===== src/rtl/alu_control_pkg.sv =====
// Shared constants for the sequenced ALU control: operation codes, ALUOp classes
// and R-type funct values.
package alu_control_pkg;

    localparam int unsigned CodeW = 5;

    localparam logic [CodeW-1:0] OpAnd     = 5'd0;
    localparam logic [CodeW-1:0] OpOr      = 5'd1;
    localparam logic [CodeW-1:0] OpLui     = 5'd2;
    localparam logic [CodeW-1:0] OpAdd     = 5'd3;
    localparam logic [CodeW-1:0] OpSll     = 5'd4;
    localparam logic [CodeW-1:0] OpNor     = 5'd5;
    localparam logic [CodeW-1:0] OpSrl     = 5'd6;
    localparam logic [CodeW-1:0] OpSub     = 5'd7;
    localparam logic [CodeW-1:0] OpJr      = 5'd8;
    localparam logic [CodeW-1:0] OpIllegal = 5'd9;
    localparam logic [CodeW-1:0] OpSlt     = 5'd10;
    localparam logic [CodeW-1:0] OpXor     = 5'd11;
    localparam logic [CodeW-1:0] OpMult    = 5'd12;
    localparam logic [CodeW-1:0] OpMultu   = 5'd13;
    localparam logic [CodeW-1:0] OpDiv     = 5'd14;
    localparam logic [CodeW-1:0] OpDivu    = 5'd15;
    localparam logic [CodeW-1:0] OpMfhi    = 5'd16;
    localparam logic [CodeW-1:0] OpMflo    = 5'd17;

    localparam logic [2:0] ClsBeq   = 3'b000;
    localparam logic [2:0] ClsLui   = 3'b001;
    localparam logic [2:0] ClsLw    = 3'b010;
    localparam logic [2:0] ClsAndi  = 3'b011;
    localparam logic [2:0] ClsSw    = 3'b100;
    localparam logic [2:0] ClsOri   = 3'b101;
    localparam logic [2:0] ClsAddi  = 3'b110;
    localparam logic [2:0] ClsRtype = 3'b111;

    localparam logic [5:0] FunctAnd   = 6'b100100;
    localparam logic [5:0] FunctOr    = 6'b100101;
    localparam logic [5:0] FunctNor   = 6'b100111;
    localparam logic [5:0] FunctAdd   = 6'b100000;
    localparam logic [5:0] FunctAddu  = 6'b100001;
    localparam logic [5:0] FunctSub   = 6'b100010;
    localparam logic [5:0] FunctSll   = 6'b000000;
    localparam logic [5:0] FunctSrl   = 6'b000010;
    localparam logic [5:0] FunctJr    = 6'b001000;
    localparam logic [5:0] FunctSlt   = 6'b101010;
    localparam logic [5:0] FunctXor   = 6'b100110;
    localparam logic [5:0] FunctMult  = 6'b011000;
    localparam logic [5:0] FunctMultu = 6'b011001;
    localparam logic [5:0] FunctDiv   = 6'b011010;
    localparam logic [5:0] FunctDivu  = 6'b011011;
    localparam logic [5:0] FunctMfhi  = 6'b010000;
    localparam logic [5:0] FunctMflo  = 6'b010010;

    typedef enum logic [0:0] {StIdle, StBusy} seq_state_e;

    function automatic logic is_div_code(logic [CodeW-1:0] code);
        return (code == OpDiv) || (code == OpDivu);
    endfunction

endpackage


===== src/rtl/alu_op_decoder.sv =====
// Combinational decode of {ALUOp, funct} into an ALU operation code, flagging
// multi-cycle (HI/LO) operations and undecodable selectors.
module alu_op_decoder
    import alu_control_pkg::*;
#(
    parameter int unsigned ALUOP_WIDTH = 3
) (
    input  logic [ALUOP_WIDTH+5:0] selector,
    output logic [CodeW-1:0]       code,
    output logic                   is_multicycle,
    output logic                   illegal
);

    // Class encodings widened to the ALUOp bus so any extra high bits must be zero.
    localparam logic [ALUOP_WIDTH-1:0] WBeq   = ALUOP_WIDTH'(ClsBeq);
    localparam logic [ALUOP_WIDTH-1:0] WLui   = ALUOP_WIDTH'(ClsLui);
    localparam logic [ALUOP_WIDTH-1:0] WLw    = ALUOP_WIDTH'(ClsLw);
    localparam logic [ALUOP_WIDTH-1:0] WAndi  = ALUOP_WIDTH'(ClsAndi);
    localparam logic [ALUOP_WIDTH-1:0] WSw    = ALUOP_WIDTH'(ClsSw);
    localparam logic [ALUOP_WIDTH-1:0] WOri   = ALUOP_WIDTH'(ClsOri);
    localparam logic [ALUOP_WIDTH-1:0] WAddi  = ALUOP_WIDTH'(ClsAddi);
    localparam logic [ALUOP_WIDTH-1:0] WRtype = ALUOP_WIDTH'(ClsRtype);

    logic [ALUOP_WIDTH-1:0] aluop;
    logic [5:0]             funct;

    assign aluop = selector[ALUOP_WIDTH+5:6];
    assign funct = selector[5:0];

    always_comb begin
        code = OpIllegal;
        case (aluop)
            WBeq:   code = OpSub;
            WLui:   code = OpLui;
            WLw:    code = OpAdd;
            WAndi:  code = OpAnd;
            WSw:    code = OpAdd;
            WOri:   code = OpOr;
            WAddi:  code = OpAdd;
            WRtype: begin
                case (funct)
                    FunctAnd:   code = OpAnd;
                    FunctOr:    code = OpOr;
                    FunctNor:   code = OpNor;
                    FunctAdd:   code = OpAdd;
                    FunctAddu:  code = OpAdd;
                    FunctSub:   code = OpSub;
                    FunctSll:   code = OpSll;
                    FunctSrl:   code = OpSrl;
                    FunctJr:    code = OpJr;
                    FunctSlt:   code = OpSlt;
                    FunctXor:   code = OpXor;
                    FunctMult:  code = OpMult;
                    FunctMultu: code = OpMultu;
                    FunctDiv:   code = OpDiv;
                    FunctDivu:  code = OpDivu;
                    FunctMfhi:  code = OpMfhi;
                    FunctMflo:  code = OpMflo;
                    default:    code = OpIllegal;
                endcase
            end
            default: code = OpIllegal;
        endcase
    end

    // No legal selector maps to the illegal code, so the flag follows directly from it.
    assign illegal       = (code == OpIllegal);
    assign is_multicycle = (code == OpMult) || (code == OpMultu) ||
                           (code == OpDiv)  || (code == OpDivu);

endmodule


===== src/rtl/alu_seq_control.sv =====
// ALU control with registered operation code and an IDLE/BUSY sequencer that
// stalls the pipeline for multiply/divide and strobes the HI/LO write at the end.
module alu_seq_control
    import alu_control_pkg::*;
#(
    parameter int unsigned ALUOP_WIDTH = 3,
    parameter int unsigned OPER_WIDTH  = 5,
    parameter int unsigned MULT_CYCLES = 4,
    parameter int unsigned DIV_CYCLES  = 32
) (
    input  logic                   clk,
    input  logic                   reset,
    input  logic                   valid_i,
    input  logic [ALUOP_WIDTH-1:0] ALUOp,
    input  logic [5:0]             ALUFunction,
    input  logic                   flush_i,
    output logic                   ready_o,
    output logic [OPER_WIDTH-1:0]  ALUOperation,
    output logic                   op_valid,
    output logic                   stall,
    output logic                   hilo_write,
    output logic                   illegal_o
);

    localparam int unsigned MaxCycles = (MULT_CYCLES > DIV_CYCLES) ? MULT_CYCLES : DIV_CYCLES;
    localparam int unsigned CntW      = $clog2(MaxCycles + 1);

    seq_state_e            state_q, state_d;
    logic [CntW-1:0]       cnt_q, cnt_d;
    logic [OPER_WIDTH-1:0] op_q, op_d;
    logic                  op_valid_q, op_valid_d;
    logic                  illegal_q, illegal_d;

    logic [CodeW-1:0] dec_code;
    logic             dec_multicycle;
    logic             dec_illegal;

    alu_op_decoder #(
        .ALUOP_WIDTH(ALUOP_WIDTH)
    ) u_decoder (
        .selector     ({ALUOp, ALUFunction}),
        .code         (dec_code),
        .is_multicycle(dec_multicycle),
        .illegal      (dec_illegal)
    );

    always_comb begin
        state_d    = state_q;
        cnt_d      = cnt_q;
        op_d       = op_q;
        op_valid_d = 1'b0;
        illegal_d  = 1'b0;
        ready_o    = 1'b0;
        hilo_write = 1'b0;

        case (state_q)
            StIdle: begin
                ready_o = 1'b1;
                // flush_i is irrelevant here and must not block a transfer.
                if (valid_i) begin
                    op_d       = OPER_WIDTH'(dec_code);
                    op_valid_d = 1'b1;
                    illegal_d  = dec_illegal;
                    if (dec_multicycle) begin
                        state_d = StBusy;
                        cnt_d   = is_div_code(dec_code) ? CntW'(DIV_CYCLES) : CntW'(MULT_CYCLES);
                    end
                end
            end
            StBusy: begin
                if (flush_i) begin
                    state_d = StIdle;
                    cnt_d   = '0;
                end else if (cnt_q <= CntW'(1)) begin
                    hilo_write = (cnt_q == CntW'(1));
                    state_d    = StIdle;
                    cnt_d      = '0;
                end else begin
                    cnt_d = cnt_q - CntW'(1);
                end
            end
            default: begin
                state_d = StIdle;
                cnt_d   = '0;
            end
        endcase

        // A reset in the last busy cycle aborts the operation, so no HI/LO update.
        if (reset) begin
            hilo_write = 1'b0;
        end
    end

    always_ff @(posedge clk) begin
        if (reset) begin
            state_q    <= StIdle;
            cnt_q      <= '0;
            op_q       <= OPER_WIDTH'(OpIllegal);
            op_valid_q <= 1'b0;
            illegal_q  <= 1'b0;
        end else begin
            state_q    <= state_d;
            cnt_q      <= cnt_d;
            op_q       <= op_d;
            op_valid_q <= op_valid_d;
            illegal_q  <= illegal_d;
        end
    end

    assign stall        = ~ready_o;
    assign ALUOperation = op_q;
    assign op_valid     = op_valid_q;
    assign illegal_o    = illegal_q;

endmodule


===== config.mk =====
export PLATFORM = asap7
export DESIGN_NAME = alu_seq_control
export DESIGN_NICKNAME = d
export VERILOG_FILES = /design/src/rtl/alu_control_pkg.sv /design/src/rtl/alu_op_decoder.sv /design/src/rtl/alu_seq_control.sv
export SDC_FILE = /design/constraint.sdc
export NUM_CORES = 1
export LEC_CHECK = 0
export BUFFER_PORTS_ARGS = -buffer_cell BUFx2_ASAP7_75t_R
export CORE_UTILIZATION = 40
export CORNER = BC
export CTS_CLUSTER_DIAMETER = 10
export DETAILED_ROUTE_END_ITERATION = 10
export PLACE_DENSITY = 0.6
export SLEW_MARGIN = 20
export SYNTH_ARGS = -nofsm -noshare
export SYNTH_HDL_FRONTEND = slang
export SYNTH_HIERARCHICAL = 1
export SYNTH_MINIMUM_KEEP_SIZE = 0
export SYNTH_SLANG_ARGS = --single-unit

===== constraint.sdc =====
# times in ps, capacitances in fF
create_clock -name clk -period 545 [get_ports clk]
set_input_delay 0 -clock clk [delete_from_list [all_inputs] [get_ports clk]]
set_output_delay 0 -clock clk [all_outputs]
set_load 3 [all_outputs]

* Yosys cells after proc, flatten, opt, wreduce, memory -nomap -nowiden
Memory sizes are Yosys's and may differ from the RTL's.
Index checks and enable logic that the tools add are counted.
** Word-level totals
- Logic and storage cells :: 53
- Memories kept :: 1
- ROM bits :: 320
- Flip-flop bits (word level) :: 14
- Output and inout port bits :: 10
- Input bits :: 13
** Cells by class
- Bitwise operators :: 2
- Reduce and logical (&&, ||, !) cells :: 10
- Eq/ne operators :: 15
- Multiplexer cells :: 18
- $add $sub $neg :: 1
- Order comparisons :: 1
** Memories
- (name not given) :: depth 64, width 5, rd ports 1, clocked after memory_dff 0, wr ports 0, line alu_op_decoder.sv:41 : case (funct)
** Operator list (number)
- $mux 6 :: 5
- $pmux 5 s6 :: 1
- $eq 5x4->1 const B :: 5
- $eq 3x3->1 const B :: 4
- $pmux 6 s2 :: 1
- $mux 1 :: 10
- $eq 3x2->1 const B :: 2
- $eq 6x1->1 const B :: 1
- $le 6x1->1 const B :: 1
- $reduce_or 3->1 :: 2
- $sub 6x1->6 const B :: 1
- $logic_or 1x1->1 :: 4
- $ne 2x2->1 const B :: 2
- $reduce_and 2->1 :: 2
- $eq 3x1->1 const B :: 1
- $logic_not 3->1 :: 1
- $not 1->1 :: 2
- $pmux 1 s2 :: 1
- $reduce_or 2->1 :: 1

* Depth between registers and ports, before layout
Gate-level depths: netlist of the first run.
- Word-level depth :: 10
- Gate-level depth with buffers :: 11
- Mapped depth without buffers :: 10

* By module
Netlist of the first run, hierarchy kept.
** By module, submodules not included
- alu_seq_control :: seq. area each 4.082 sq um, cells each 81, area each 10.614 sq um, instances 1
- alu_op_decoder :: seq. area each 0.000 sq um, cells each 51, area each 4.680 sq um, instances 1

* Worst setup path after synthesis of the first run
No wires, ideal clock.
- Path type :: in2reg
- Start point :: in ALUFunction[5]
- End point :: reg cnt_q[5]
- Buffers on the path :: 2
- Stages on the path :: 11
- Library setup time :: 15.4 ps
- Data arrival time :: 184.4 ps
- Required time :: 529.6 ps
- Path slack :: 345.2 ps
- Path through :: BUFx6f -> AND3x2 -> AO32x1 -> NAND2x1 -> OA211x2 -> BUFx6f -> AND2x2 -> NAND2x1 -> AND2x2 -> OA211x2 -> AO32x1
** Between the ends
- Longest elaborated chain between the ends :: 8
- Elaborated cells between the ends (all ways) :: 16
- Those cells by class :: 5 x eq/ne; 5 x mux; 5 x reduce/logical; 1 x memory
** Ends and longest elaborated chain
- from (decl) :: line alu_seq_control.sv:15 : input logic [5:0] ALUFunction,
- $mem_v2 64x5 (*)
- $pmux 5 s6 (*) :: line alu_op_decoder.sv:32 : case (aluop)
- named net dec_code[3] :: line alu_seq_control.sv:34 : logic [CodeW-1:0] dec_code;
- $eq 5x4->1 :: line alu_op_decoder.sv:68 : assign is_multicycle = (code == OpMult) || (code == OpMultu) ||
- $logic_or 1x1->1 (2 in a row) :: line alu_op_decoder.sv:68
- $logic_or 1x1->1 (*) :: line alu_op_decoder.sv:69 : (code == OpDiv) || (code == OpDivu);
- named net dec_multicycle :: line alu_seq_control.sv:35 : logic dec_multicycle;
- $ne 2x2->1 (no source line) (*)
- $reduce_and 2->1 (no source line) (*)
- to (signal assigned) :: line alu_seq_control.sv:103 : cnt_q <= cnt_d;
- to (decl) :: line alu_seq_control.sv:29 : logic [CntW-1:0] cnt_q, cnt_d;
Mark *: on every way through the listed nets, which the timed path passes. The rest lies on a longest branch. The select of a mux whose other input is x is not followed.
A chain may end at the register's enable or synchronous reset.

* Worst setup path in the final report of the first run
Same ends and word-level chain as after synthesis.

==> results of run 1 <==
-- layer usage --
metal	vias to the layer above	GRT usage, %	part of all wire (%)
M1	484	-	-
M3	53	9.98	47
M7	-	0	0
M2	587	12.0	40
M6	0	0	0
M4	14	1.67	7.1
M5	0	2.60	4.5
-- power by group through the flow --
stage / clock network, mW / logic [mW] / registers, mW
6_report: 0.0194 / 0.0189 / 0.0406
5_1_grt: 0.0205 / 0.0198 / 0.0407
4_1_cts: 0.0196 / 0.0190 / 0.0406
3_5_place_dp: 0 / 0.0185 / 0.0420
3_3_place_gp: 0 / 0.0184 / 0.0420
2_1_floorplan: 0 / 0.0141 / 0.0419
-- what timing repair did --
action / in CTS / in global routing
hold buffers: 3 / 0
setup endpoints to repair: 0 / 0
hold endpoints to repair: 8 / 0
-- cell usage in the layout (no fill, tap or decap), types with 2 or more instances in the layout --
cell,Yosys,layout
NAND2x1,16,16
NOR2x1,3,3
OA211x2,5,5
AO21x1,13,13
INVx1,19,19
AO32x1,2,2
AND3x1,4,4
BUFx2,1,28
NOR2x2,2,2
DFFHQNx1,14,14
OR3x1,6,6
AND4x1,3,3
AND2x2,6,6
OA21x2,5,5
AOI21x1,2,2
OR4x2,3,3
OR2x2,6,6
NAND3x1,2,2
-- logic make-up after synthesis --
group	Yosys count
buffers and inverters	28
and+or+nand+nor	57
AOI/OAI and AO/OA	31
DFF	14
xor gates and xnor gates	2
-- stage by stage --
stage / cell area [µm²] / power, mW / std cells / hold WS, ps / setup WS (ps)
2_1_floorplan: 15.3 / 0.0560 / 132 / 5.82 / 345
3_3_place_gp: 17.2 / 0.0604 / 190 / 18.4 / 340
3_5_place_dp: 17.2 / 0.0605 / 190 / 18.3 / 337
4_1_cts: 17.7 / 0.0792 / 196 / 0.219 / 375
5_1_grt: 17.7 / 0.0809 / 196 / 0.599 / 368
6_report: 17.7 / 0.0789 / 196 / -0.0619 / 374
-- flip-flops by register name (all words and copies together) (netlist names) --
name,flops
cnt_q,6
op_valid,1
ALUOperation,5
illegal_o,1
state_q,1
-- worst min-delay path, stage by stage --
cell	delay [ps]
BUFx2	10
BUFx2	18
NOR2x1	13
-- layout make-up --
class                   count  area, µm²  share of cell area [%]
clock buffers               3      0.219                    1.24
multi-input cells          90       9.37                    53.1
flip-flops and latches     14       4.08                    23.1
well taps                  44       1.28                    7.26
inverters                  20      0.889                    5.03
repair buffers             25       1.82                    10.3
-- worst max-delay path by stage --
stage | start | to | slack, ps | cells after the start
after global placement | ALUFunction[5] | cnt_q[5] | 340 | 10
after global routing | ALUFunction[5] | cnt_q[5] | 368 | 10
after floorplan | ALUFunction[5] | cnt_q[5] | 345 | 11
after detailed placement | ALUFunction[5] | cnt_q[5] | 337 | 10
after CTS | ALUFunction[5] | cnt_q[5] | 375 | 10
final | ALUFunction[5] | cnt_q[5] | 374 | 10
==> results.json, run 1 <==
{
  "powerDensity_nw_per_um2": 4460,
  "crit_buf_inv": 1,
  "r2r-end": "cnt_q[5]",
  "outcome": "finished with violations",
  "antenna_cells": 0,
  "grt_pass1_vias": 1101,
  "root_buffer": "BUFx2",
  "yosysMostFrequentCell": "INVx1",
  "maxSlewViolCount": 0,
  "synth_top_area_share_pct": 26.7,
  "clock.fmax_mhz": 5850,
  "wl_per_cell_um": 1.37,
  "io_pins": 23,
  "clock_latency_ps": 31,
  "worst_pin_slew_ps": 74.6,
  "synthTopCellsByCount": "INVx1, NAND2x1, DFFHQNx1",
  "power_leakage_nw": 11.5,
  "coreArea_um2": 36.6,
  "dr.pass1.iters": 3,
  "ir_drop_v": 0.00117,
  "grt_max_degree": 12,
  "p_switching_mw": 0.0228,
  "finalHoldViolations": 1,
  "synth_warnings": 33,
  "slew_headroom_pct": 76.7,
  "synth_area_um2": 15.3,
  "drive_above_1_share_pct": 41.4,
  "path_cells": "BUFx2 -> AND3x2 -> AO32x1 -> NAND2x1 -> OA211x2 -> AND2x2 -> NAND2x1 -> AND2x2 -> OA211x2 -> AO32x1",
  "dr_total_vias": 1138,
  "drtIter0Drc": 63,
  "grt_pass1_wl_um": 465,
  "cts_tree": "built",
  "syn_to_final_growth_pct": 15.5,
  "wl_um": 268,
  "fill_cells": 201,
  "maxCapViolations": 0,
  "routedLengthm2_um": 108,
  "ys_types": 34,
  "switching_share_pct": 28.9,
  "fin_worst_skew_ps": 2.54,
  "setup_viol": 0,
  "period_share_pct": 31.4,
  "htree_levels": 1,
  "worst_r2r_path_depth": 3,
  "hold_end": "op_valid",
  "dr_wl_m4_um": 19,
  "synthFlopType": "DFFHQNx1",
  "clock_sinks": 14,
  "die-area_um2": 67.0,
  "worstHoldPathType": "input port to flip-flop",
  "synth_fa_ha_area_share_pct": 0,
  "pwr-share-seq_pct": 51.5,
  "synth_compound_area_share_pct": 21.4,
  "clockBufferDepth": 2,
  "syn-num-nets": 145,
  "crit_type": "input port to flip-flop",
  "start_util_pct": 41.8,
  "fp.dieW_um": 8.18,
  "place_hpwl_um": 224,
  "post_cts_resized": 0,
  "critical_path.top_delay_family": "compound AO/OA/AOI/OAI gates",
  "path_max_fanout": 8,
  "fp-row-count": 22,
  "p_comb_share_pct": 23.9,
  "die-height_um": 8.18,
  "fin_setup_tns_ps": 0,
  "rsz0062_at_grt": "no",
  "yosys.area_share.simple_pct": 37.8,
  "fin_hold_ws_ps": -0.0619,
  "grt_usage_pct": 5.35,
  "yosys-top-cells-area": "DFFHQNx1, NAND2x1, AO21x1",
  "io_buffer_count": 22,
  "endpoint_kind": "flip-flop",
  "cp.required_ps": 569,
  "power_frac_clock_pct": 24.6,
  "cts_setup_buffers": 0,
  "layout.nets": 167,
  "ys_seq_area_share_pct": 26.7,
  "syn_inst": 132,
  "yosys.area_share.xor_xnor_pct": 2.10,
  "utilization_pct": 48.3,
  "vias_per_cell": 5.81,
  "synth_seq_cells": 14,
  "hold_depth": 3,
  "m3_length_um": 127,
  "cp_data_arrival_time_ps": 194,
  "place_congestion": 0.485,
  "hp-start": "reset",
  "min_period_ps": 171,
  "violations": "hold timing",
  "clkTransAtPathRegs_ps": 16,
  "synth_comb_area_leader": "simple AND/OR/NAND/NOR gates",
  "reg2reg_from": "state_q",
  "ant_nets": 0,
  "p_int_mw": 0.0561,
  "synthArstFlopShare_pct": 0,
  "critPathLaunchType": "input port",
  "cpPeakStageDelay_ps": 31,
  "rrSetupSlack_ps": 390,
  "gr-total-overflow": 0,
  "cts_buffers": 3,
  "yosys.area.top_type": "DFFHQNx1",
  "avgSynthCellArea_um2": 0.116,
  "drc": 0,
  "cp_slowest_cell": "OA211x2"
}
Note: power is estimated with default switching activity, not from simulation.
==> inputs of run 2 (changes only) <==
- PLACE_DENSITY: 0.6 -> 0.63
- clock period: 545 -> 138 ps (I/O delays scaled with it)
==> run 2 against run 1 <==
  * The run ends with setup timing unresolved
  * Sequential cell count unchanged
  * Non-clock buffer count increased by 39
  * Setup slack got worse by 380 ps
  * Clock skew increased by 0.28 ps
  * Sequential share of layout area decreased by 5.0 points
  * Via count increased by 13%
  * Die area unchanged
  * Combinational power increased to 5.6 times the previous value
  * First-iteration DRC count decreased by 78%
  * Total power increased to 4.6 times the previous value
  * Worst hold slack improved by 5.4 ps
  * Core utilization increased by 14 points
  * Critical path type is now flip-flop to flip-flop
==> results.json, run 2 (synthesis gave the netlist of run 1 again) <==
{
  "outcome": "finished with violations",
  "violations": "setup timing",
  "clockBufferDepth": 2,
  "cpPeakStageDelay_ps": 47,
  "top_register": "cnt_q",
  "maxSlewViolCount": 0,
  "powerDensity_nw_per_um2": 16200,
  "fp-row-count": 22,
  "path_max_fanout": 3,
  "setup_viol": 5,
  "start_util_pct": 41.8,
  "root_buffer": "BUFx2",
  "worstHoldPathType": "input port to flip-flop",
  "clkTransAtPathRegs_ps": 21,
  "worst_pin_slew_ps": 28.0,
  "placed_cells_incl_taps": 218,
  "finalHoldViolations": 0,
  "hp-start": "flush_i",
  "grt_pass1_vias": 1340,
  "vias_per_cell": 5.44,
  "wl_um": 307,
  "path_cells": "AND5x2 -> BUFx3 -> OR2x2 -> AO21x2 -> AOI21x1",
  "coreArea_um2": 36.6,
  "crit_type": "flip-flop to flip-flop",
  "cts_buffers": 3,
  "final_common_cell": "BUFx3",
  "final_cell_mix": "BUFx3, BUFx2, INVx1",
  "ir_drop_v": 0.00501,
  "fp.dieW_um": 8.18,
  "pre_cts_slack_ps": -50.9,
  "place_hpwl_um": 254,
  "io_buffer_count": 22,
  "die-area_um2": 67.0,
  "placed_cell_area_um2": 20.2,
  "fin_cells": 236,
  "grt_usage_pct": 6.16,
  "drive_above_1_share_pct": 56.8,
  "rsz0062_at_grt": "yes",
  "layout.nets": 206,
  "antenna_cells": 0,
  "drtIter0Drc": 14,
  "total_power_mw": 0.367,
  "design_area_um2": 22.6,
  "syn_to_final_growth_pct": 48.0,
  "die-height_um": 8.18,
  "min_period_ps": 144,
  "cp-startpoint": "cnt_q[2]",
  "period_share_pct": 104,
  "maxCapViolations": 0,
  "reg2reg_from": "cnt_q[2]",
  "fin_worst_skew_ps": 2.82,
  "dr.pass1.iters": 2,
  "largest_reg_flops": 6,
  "clock.fmax_mhz": 6950,
  "gr-total-overflow": 0,
  "cp_data_arrival_time_ps": 168,
  "cts_tree": "built",
  "routedLengthm2_um": 109,
  "slew_headroom_pct": 91.2,
  "io_pins": 23,
  "power_leakage_nw": 17.8,
  "setup_slack_ps": -5.92,
  "critPathLaunchType": "flip-flop",
  "grt_max_degree": 9,
  "m3_length_um": 169,
  "dr_wl_m4_um": 13,
  "grt_pass1_wl_um": 542,
  "place_congestion": 0.494,
  "cp.required_ps": 162,
  "clock_latency_ps": 32,
  "drc": 0,
  "clock_sinks": 14,
  "dr_total_vias": 1283,
  "endpoint_kind": "flip-flop",
  "cp_slowest_cell": "DFFHQNx2",
  "htree_levels": 1,
  "wl_per_cell_um": 1.30,
  "ant_nets": 0,
  "fin_hold_ws_ps": 5.29
}
-- run 2: cell count changes in the layout (fill, tap and decap cells not counted), sizes merged --
cell / delta
BUF: +40
-- run 2: final cells by class --
cell class                 instances  area (µm²)
clock buffer                       4       0.335
fill                             235        13.9
inverter                          20       0.977
multi-input combinational         90        9.83
sequential                        14        4.10
tap                               44        1.28
timing repair buffer              64        6.12
-- run 2: worst max-delay path: cells and delay by family (launching register included) --
kind	cells	cell delay (ps)
buf+inv	1	16
flops	1	47
compound gates	2	31
simple gates	2	40
-- run 2: path summary, 6_finish.rpt --
| kind | end | slack (ps) | cells past startpoint |
|---|---|---|---|
| min reg2reg | ALUOperation[0] | 47 | 2 |
| max | cnt_q[4] | -6 | 5 |
| max reg2reg | cnt_q[4] | -6 | 5 |
| min | state_q | 5 | 4 |
-- run 2: stage by stage --
step / TNS [ps] / util (%)
2_1_floorplan: -263 / -
3_3_place_gp: -373 / 55.3
3_5_place_dp: -387 / 55.3
4_1_cts: -11.4 / 61.3
5_1_grt: -34.1 / 61.9
6_report: -12.6 / 61.9
-- run 2: where the power goes --
group | internal [mW] | switching (mW) | total (mW) | leakage (nW)
clock | 0.0468 | 0.0538 | 0.101 | 0.217
combinational | 0.0595 | 0.0469 | 0.106 | 15.3
sequential | 0.157 | 0.00295 | 0.160 | 2.28
-- run 2: what timing repair did --
| item | in CTS | in global routing |
|---|---|---|
| pin swaps | 10 | 11 |
| resized for setup | 23 | 4 |
| hold buffers | 4 | 0 |
| hold endpoints to repair | 8 | 0 |
| setup buffers | 9 | 1 |
| endpoints found under the setup margin | 7 | 12 |
-- run 2: routing by layer --
layer | global-route usage (%) | share of wire [%] | up-vias
M4 | 1.49 | 4.2 | 19
M5 | 2.99 | 4.9 | 0
M1 | - | - | 563
M6 | 0 | 0 | 0
M2 | 11.2 | 36 | 666
M7 | 0 | 0 | -
M3 | 14.1 | 55 | 35
==> inputs of run 3 (changes only) <==
- CORE_UTILIZATION: 40 -> 55
- PLACE_DENSITY: 0.63 -> 0.78
- SETUP_SLACK_MARGIN: unset -> 2.0
- clock period: 138 -> 150 ps (I/O delays scaled with it)
==> run 3 against run 2 <==
  * Worst hold slack improved by 1.2 ps
  * Cell area decreased by 5.9%
  * Total power decreased by 10%
  * Critical path type is now input port to flip-flop
  * The run now ends clean
  * Non-clock buffer count decreased by 4
  * Clock power decreased by 11%
  * Clock skew decreased by 0.53 ps
  * Global-route usage increased by 1.3 points
  * Critical path depth increased by 5
==> results.json, run 3 (synthesis gave the netlist of run 1 again) <==
{
  "outcome": "completed",
  "clock_latency_ps": 31,
  "fin_worst_skew_ps": 2.29,
  "grt_usage_pct": 7.46,
  "fill_cells": 140,
  "powerDensity_nw_per_um2": 15500,
  "gr-total-overflow": 0,
  "drtIter0Drc": 21,
  "drive_above_1_share_pct": 54.3,
  "placed_cell_area_um2": 19.8,
  "final_cell_mix": "BUFx3, BUFx2, INVx1",
  "grt_pass1_vias": 1269,
  "largest_reg_flops": 6,
  "worst_pin_slew_ps": 35.4,
  "clkTransAtPathRegs_ps": 20,
  "maxCapViolations": 0,
  "cp.required_ps": 174,
  "htree_levels": 1,
  "vias_per_cell": 5.71,
  "fp-row-count": 19,
  "slew_headroom_pct": 88.9,
  "antenna_cells": 0,
  "root_buffer": "BUFx2",
  "place_hpwl_um": 251,
  "endpoint_kind": "flip-flop",
  "worstHoldPathType": "input port to flip-flop",
  "total_power_mw": 0.330,
  "period_share_pct": 96.8,
  "fin_setup_tns_ps": 0,
  "power_leakage_nw": 15.9,
  "min_period_ps": 145,
  "ir_drop_v": 0.00883,
  "final_common_cell": "BUFx3",
  "clock.fmax_mhz": 6890,
  "crit_type": "input port to flip-flop",
  "dr_total_vias": 1291,
  "grt_max_degree": 9,
  "grt_pass1_wl_um": 503,
  "layout.nets": 202,
  "die-height_um": 7.27,
  "wl_um": 301,
  "die-area_um2": 52.9,
  "cts_buffers": 3,
  "drc": 0,
  "dr.pass1.iters": 4,
  "setup_viol": 0,
  "rsz0062_at_grt": "yes",
  "clockBufferDepth": 2,
  "finalHoldViolations": 0,
  "cp_data_arrival_time_ps": 169,
  "place_congestion": 0.515,
  "fp.dieW_um": 7.27,
  "maxSlewViolCount": 0,
  "cts_tree": "built",
  "coreArea_um2": 26.9,
  "start_util_pct": 56.9,
  "io_pins": 23,
  "critPathLaunchType": "input port",
  "wl_per_cell_um": 1.33,
  "clock_sinks": 14,
  "pre_cts_slack_ps": -38.8,
  "syn_to_final_growth_pct": 39.4,
  "ant_nets": 0,
  "io_buffer_count": 22,
  "setup_slack_ps": 4.80,
  "design_area_um2": 21.3,
  "top_register": "cnt_q",
  "path_max_fanout": 4
}
==> run 3: stage by stage <==
stage / utilization (%) / hold WS, ps / instances
after floorplan: - / 6.61 / 132
after global routing: 79.3 / 5.52 / 226
final: 79.3 / 6.50 / 226
after global placement: 73.7 / 17.4 / 210
after CTS: 77.5 / 0.0947 / 222
after detailed placement: 73.7 / 18.7 / 210
==> run 3: report_power, final <==
group	internal, mW	switching (mW)
registers	0.144	0.00271
logic	0.0504	0.0425
clock network	0.0430	0.0472
==> run 3: per-layer routing <==
layer  track usage (%)  share of wire, %  vias to the layer above  wire [µm]
M7                   0                 0                        -          0
M3                17.4                56                       58        168
M6                   0                 0                        0          0
M5                3.82               4.7                        0         14
M4                2.03               6.3                       16         19
M1                   -                 -                      555          -
M2                12.8                33                      662         98
==> run 3: final cells by class <==
class                      count  area [µm²]  share of cell area [%]
clock buffer                   4       0.335                    1.57
inverter                      20       0.904                    4.24
timing repair buffer          60        5.10                    23.9
sequential                    14        4.10                    19.2
multi-input combinational     90        9.77                    45.8
tap                           38        1.11                    5.20
==> run 3: critical path, cell delays in order <==
cell and delay [ps]:
BUFx4f 11, AND3x4 20, AO32x1 20, NAND2x1 6
OA211x2 30, AND2x4 19, NAND2x2 12, AND2x4 15
OA211x2 18, AO32x1 18
==> run 3: worst paths after layout <==
check,startpoint,to,slack [ps],cells after the start
setup / recovery,ALUFunction[0],cnt_q[5],5,10
hold / removal,flush_i,state_q,6,4
setup reg to reg,state_q,cnt_q[4],6,7
hold reg to reg,ALUOperation[0],ALUOperation[0],48,2
==> run 3: timing repair <==
| item | in CTS | in global routing |
|---|---|---|
| setup endpoints to repair | 4 | 4 |
| setup buffers | 5 | 3 |
| gates resized for setup | 2 | 7 |
| pin swaps | 1 | 8 |
| hold buffers | 3 | 1 |
| endpoints found under the hold margin | 8 | 1 |
